<file path="config.mk">
export PLATFORM = asap7
export DESIGN_NAME = pipeline_regfile
export DESIGN_NICKNAME = d
export VERILOG_FILES = /design/src/rtl/pipeline_regfile.sv
export SDC_FILE = /design/constraint.sdc
export NUM_CORES = 2
export LEC_CHECK = 0
export BUFFER_PORTS_ARGS = -buffer_cell BUFx3_ASAP7_75t_R
export CELL_PAD_IN_SITES_DETAIL_PLACEMENT = 1
export CELL_PAD_IN_SITES_GLOBAL_PLACEMENT = 1
export CORE_MARGIN = 1
export CORE_UTILIZATION = 35
export CORNER = TC
export CTS_BUF_LIST = BUFx8_ASAP7_75t_R
export DETAILED_ROUTE_END_ITERATION = 10
export HOLD_SLACK_MARGIN = 5.0
export PLACE_DENSITY_LB_ADDON = 0.1
export SYNTH_ARGS = -nofsm -noshare
export SYNTH_HDL_FRONTEND = slang
export SYNTH_SLANG_ARGS = --single-unit
</file>
<file path="constraint.sdc">
# times in ps, capacitances in fF
create_clock -name clk_i -period 720 [get_ports clk_i]
set_clock_uncertainty 20 [all_clocks]
set_input_delay 36 -clock clk_i [delete_from_list [all_inputs] [get_ports clk_i]]
set_output_delay 36 -clock clk_i [all_outputs]
set_load 3 [all_outputs]
</file>
<file path="src/rtl/pipeline_regfile.sv">
// rtl/pipeline_regfile.sv - architectural register file with per-register RAW hazard scoreboard
//
// Purpose: x1..x31 storage written by writeback, two combinational read ports
// for decode, and a saturating pending-write counter per register. Decode is
// stalled while a source register has outstanding writes, and an issue is
// refused when its destination counter is already at its maximum.
//
// Optional feature macro: PIPELINE_REGFILE_BYPASS_EN
//   defined   - same-cycle writeback data is forwarded to the read ports and
//               counts as retiring one pending write for hazard purposes.
//   undefined - reads see the array only; the written value appears next cycle.
//
// Ports:
//   clk_i        - clock, rising edge
//   reset_i      - synchronous reset, active low
//   rs1_i/rs2_i  - read indices from decode
//   rs1_data_o/rs2_data_o - combinational read data
//   issue_i, issue_rd_i   - decode issuing an instruction that writes issue_rd_i
//   wb_we_i, wb_rd_i, wb_data_i - writeback write port
//   stall_o      - RAW hazard on rs1 or rs2
//   issue_ack_o  - issue accepted this cycle
//   err_o        - sticky counter overflow/underflow flag

module pipeline_regfile #(
    parameter int NUM_REGS = 32,
    parameter int CNT_W    = 2
) (
    input  logic                        clk_i,
    input  logic                        reset_i,
    input  logic [$clog2(NUM_REGS)-1:0] rs1_i,
    input  logic [$clog2(NUM_REGS)-1:0] rs2_i,
    output logic [31:0]                 rs1_data_o,
    output logic [31:0]                 rs2_data_o,
    input  logic                        issue_i,
    input  logic [$clog2(NUM_REGS)-1:0] issue_rd_i,
    input  logic                        wb_we_i,
    input  logic [$clog2(NUM_REGS)-1:0] wb_rd_i,
    input  logic [31:0]                 wb_data_i,
    output logic                        stall_o,
    output logic                        issue_ack_o,
    output logic                        err_o
);

    localparam int IDX_W = $clog2(NUM_REGS);
    localparam logic [CNT_W-1:0] CNT_MAX = {CNT_W{1'b1}};

    logic [31:0]      regs [1:NUM_REGS-1];
    logic [CNT_W-1:0] cnt  [1:NUM_REGS-1];

    // Writes to x0 are dropped entirely, including their effect on counters.
    logic wb_write;
    assign wb_write = wb_we_i && (wb_rd_i != '0);

    // x0 has no storage; every lookup is guarded so index 0 never reaches the arrays.
    logic [31:0]      rs1_arr, rs2_arr;
    logic [CNT_W-1:0] rs1_cnt, rs2_cnt, issue_cnt;

    always_comb begin
        rs1_arr   = '0;
        rs2_arr   = '0;
        rs1_cnt   = '0;
        rs2_cnt   = '0;
        issue_cnt = '0;
        if (rs1_i != '0) begin
            rs1_arr = regs[rs1_i];
            rs1_cnt = cnt[rs1_i];
        end
        if (rs2_i != '0) begin
            rs2_arr = regs[rs2_i];
            rs2_cnt = cnt[rs2_i];
        end
        if (issue_rd_i != '0) begin
            issue_cnt = cnt[issue_rd_i];
        end
    end

    logic rs1_busy, rs2_busy;

`ifdef PIPELINE_REGFILE_BYPASS_EN
    logic wb_hit_rs1, wb_hit_rs2;
    assign wb_hit_rs1 = wb_write && (wb_rd_i == rs1_i);
    assign wb_hit_rs2 = wb_write && (wb_rd_i == rs2_i);

    assign rs1_data_o = wb_hit_rs1 ? wb_data_i : rs1_arr;
    assign rs2_data_o = wb_hit_rs2 ? wb_data_i : rs2_arr;

    // A writeback this cycle retires one pending write, so the register is
    // still busy only if more than one write was outstanding.
    assign rs1_busy = wb_hit_rs1 ? (rs1_cnt > 1) : (rs1_cnt != '0);
    assign rs2_busy = wb_hit_rs2 ? (rs2_cnt > 1) : (rs2_cnt != '0);
`else
    assign rs1_data_o = rs1_arr;
    assign rs2_data_o = rs2_arr;

    assign rs1_busy = (rs1_cnt != '0);
    assign rs2_busy = (rs2_cnt != '0);
`endif

    // rs*_cnt are forced to zero for x0, so x0 is never busy.
    assign stall_o = rs1_busy || rs2_busy;

    // A same-cycle writeback to the destination frees a slot, so the issue fits.
    logic full;
    assign full = (issue_rd_i != '0) && (issue_cnt == CNT_MAX) &&
                  !(wb_write && (wb_rd_i == issue_rd_i));

    // Reset dominates, so nothing is acknowledged while it is held.
    logic issue_accept;
    assign issue_accept = issue_i && !stall_o && !full && reset_i;
    assign issue_ack_o  = issue_accept;

    logic [NUM_REGS-1:1] inc_vec, dec_vec;

    always_comb begin
        inc_vec = '0;
        dec_vec = '0;
        for (int r = 1; r < NUM_REGS; r++) begin
            inc_vec[r] = issue_accept && (issue_rd_i == IDX_W'(r));
            dec_vec[r] = wb_write && (wb_rd_i == IDX_W'(r));
        end
    end

    always_ff @(posedge clk_i) begin
        if (!reset_i) begin
            for (int r = 1; r < NUM_REGS; r++) begin
                regs[r] <= '0;
                cnt[r]  <= '0;
            end
            err_o <= 1'b0;
        end else begin
            if (wb_write) begin
                regs[wb_rd_i] <= wb_data_i;
            end
            // Issue and writeback to the same register cancel out; otherwise
            // the counter saturates and the event is flagged as an error.
            for (int r = 1; r < NUM_REGS; r++) begin
                if (inc_vec[r] && !dec_vec[r]) begin
                    if (cnt[r] == CNT_MAX) begin
                        err_o <= 1'b1;
                    end else begin
                        cnt[r] <= cnt[r] + 1'b1;
                    end
                end else if (dec_vec[r] && !inc_vec[r]) begin
                    if (cnt[r] == '0) begin
                        err_o <= 1'b1;
                    end else begin
                        cnt[r] <= cnt[r] - 1'b1;
                    end
                end
            end
        end
    end

endmodule

</file>
==> flow_summary.toml <==
[outcome]
outcome = "complete, no violations"

[floorplan]
row_count = 191
dieArea_um2 = 2890
fp.dieW_um = 53.8
start_util_pct = 35.2
core-area_um2 = 2670
die_h_um = 53.8
ios = 123

[sta]
fin_ws_ps = 103
worstMarginPinSlew_ps = 320
setup_viol = 0
period_share_pct = 85.6
slew_violations = 0
slew_headroom_pct = 0.0224
hold_viol_final = 0
fin_crit_ps = 617
max_freq_ghz = 1.62
rsz0062_at_grt = "false"
setup_tns_ps = 0

[synthesis]
syn_inst = 7862
syn-cell-area_um2 = 938
yosys_warnings = 3
syn_avg_cell_area_um2 = 0.119
synth_fp_nets = 7918
yosysUniqueCellTypes = 44
ys_ff_latch = 1055
synth_top_area_cell = "DFFHQNx1"
synth_top_area_share_pct = 32.8
synth_ff_type = "DFFHQNx1"
yosysSeqAreaShare_pct = 32.8
async_flop_share_pct = 0
yosys-top-cells-area = "DFFHQNx1, OA211x2, NAND2x1"

[routing]
wirelength_um = 37600
first_pass_iters = 6
drc = 0
wl_m2_um = 14700
dr_wl_m3_um = 18400
vias = 81900
m4WireLength_um = 3750
antenna_left = 0
routedWlPerCell_um = 4.57
drtIter0Drc = 1937
routed_via_density = 9.95

[place]
post-place-ws_ps = 55.3
place.gp.congestion = 0.586
dp_hpwl_um = 20400
io_buffer_count = 122

[clock_tree]
cts_resized = 0
clock-sinks = 1055
clk_pin_slew_ps = 14
post_cts.repair.setup_buffers = 0
root_buffer = "BUFx8"
clk_path_buf_depth = 3
cts_made_buffers = 146
tritoncts = "built"
htreeDepth = 4
clk-insertion-delay-late_ps = 113

[worst_setup_path]
worst-endpoint-required_ps = 804
path_class = "flop to flop"
worst_setup_path_start_kind = "flop"
critPathMaxFanout = 20
crit_family = "simple AND/OR/NAND/NOR gates"
cp_num_buf_inv = 1
endpoint_kind = "flop"
path_cells = "NAND2x1 -> AO22x1 -> OR4x1 -> AO33x2 -> OR5x1 -> INVx1 -> AND3x1 -> AOI211x1 -> AO221x1 -> OR5x1 -> OA31x2"
slowest_delay_ps = 101
critPathSlowestCell = "OR5x1"
crit_top_cell = "OR5x1"
cp.arrival_ps = 701

[grt]
grt_max_degree = 142
grtUsageTotal_pct = 14.8
grt-busiest-layer = "M2"
grt_pass1_vias = 68800
use_m4_pct = 3.95
grt_use_m2_pct = 35.0
m3_usage_pct = 30.8
overflow = 0
grt_pass1_wl_um = 50400

[cells_and_area]
final_common_cell = "OA211x2"
drive_above_1_share_pct = 40.3
area_growth_pct = 3.00
antenna_cells = 0
layout_common_cells = "OA211x2, NAND2x1, DFFHQNx1, AO21x1, INVx1"
nets = 7614

[run]
maxCapViolations = 0

[power]
p_leak_nw = 918
power_density_nw_per_um2 = 4170
peakVddDrop_mv = 1.58

[min_path]
hold_path_class = "input port to flop"
stage by stage:
stage / hold slack [ps] / instances / total power [mW] / util [%] / area, µm²
6_report: 25.0 / 8231 / 4.03 / 36.2 / 966
5_1_grt: 14.4 / 8231 / 4.12 / 36.2 / 966
4_1_cts: 5.85 / 8228 / 4.03 / 36.2 / 965
3_5_place_dp: 48.8 / 7833 / 2.50 / 34.5 / 920
3_3_place_gp: 47.9 / 7833 / 2.50 / 34.5 / 920
2_1_floorplan: 35.4 / 7862 / 2.36 / - / 938
synthesized netlist by cell type, drive strengths merged (98+ instances only):
| cell type | count |
|---|---|
| AND2 | 365 |
| AND3 | 200 |
| AO21 | 819 |
| BUF | 896 |
| DFFHQN | 1055 |
| INV | 698 |
| NAND2 | 1102 |
| OA21 | 204 |
| OA211 | 1564 |
| OA222 | 128 |
| OR2 | 98 |
| OR3 | 272 |
where the power goes:
group / internal (mW) / switching (mW) / leakage [nW] / total, mW
Clock: 0.858 / 0.696 / 45.1 / 1.55
Combinational: 0.287 / 0.394 / 641 / 0.682
Sequential: 1.78 / 0.0184 / 231 / 1.79
layout make-up:
type / count / area [µm²]
clock buffer: 180 / 31.5
clock inverter: 66 / 3.16
fill: 15600 / 1700
inverter: 698 / 30.9
multi-input combinational: 5213 / 533
sequential: 1055 / 308
tap: 575 / 16.8
timing repair buffer: 444 / 43.1
worst min-delay path, stage by stage:
cell and delay [ps]:
BUFx2 15, BUFx2 17, BUFx3 17, BUFx2 47
AO21x1 36
logic make-up (layout without fill, tap and decap cells):
group           count (synthesis)  count (layout)  synth area share (%)
xor+xnor                        7               7                 0.120
buf+inv                      1594            1388                  10.4
simple gates                 2190            2190                  20.6
compound gates               3016            3016                  36.1
flops                        1055            1055                  32.8
state kept, by name, summed over array words and instances (netlist names):
name and flops:
err_o 1, cnt 62, regs 992
final timing paths:
kind                     start         end  slack [ps]  cells past startpoint
setup / recovery    cnt[15][0]       err_o         103                     11
hold / removal    wb_data_i[5]  regs[1][5]          25                      5
hold reg to reg      cnt[1][0]   cnt[1][0]          50                      1
setup reg to reg    cnt[15][0]       err_o         103                     11
layer usage:
layer	up-vias	part of all wire (%)
M3	5614	49
M7	-	0
M5	4	1.9
M4	529	10
M2	48400	39
M1	27400	-
M6	0	0
repair_timing:
item / CTS / global route
endpoints found under the setup margin: 0 / 0
hold endpoints to repair: 1048 / 0
hold buffers: 149 / 0
Power figures use the tool's default switching activity.
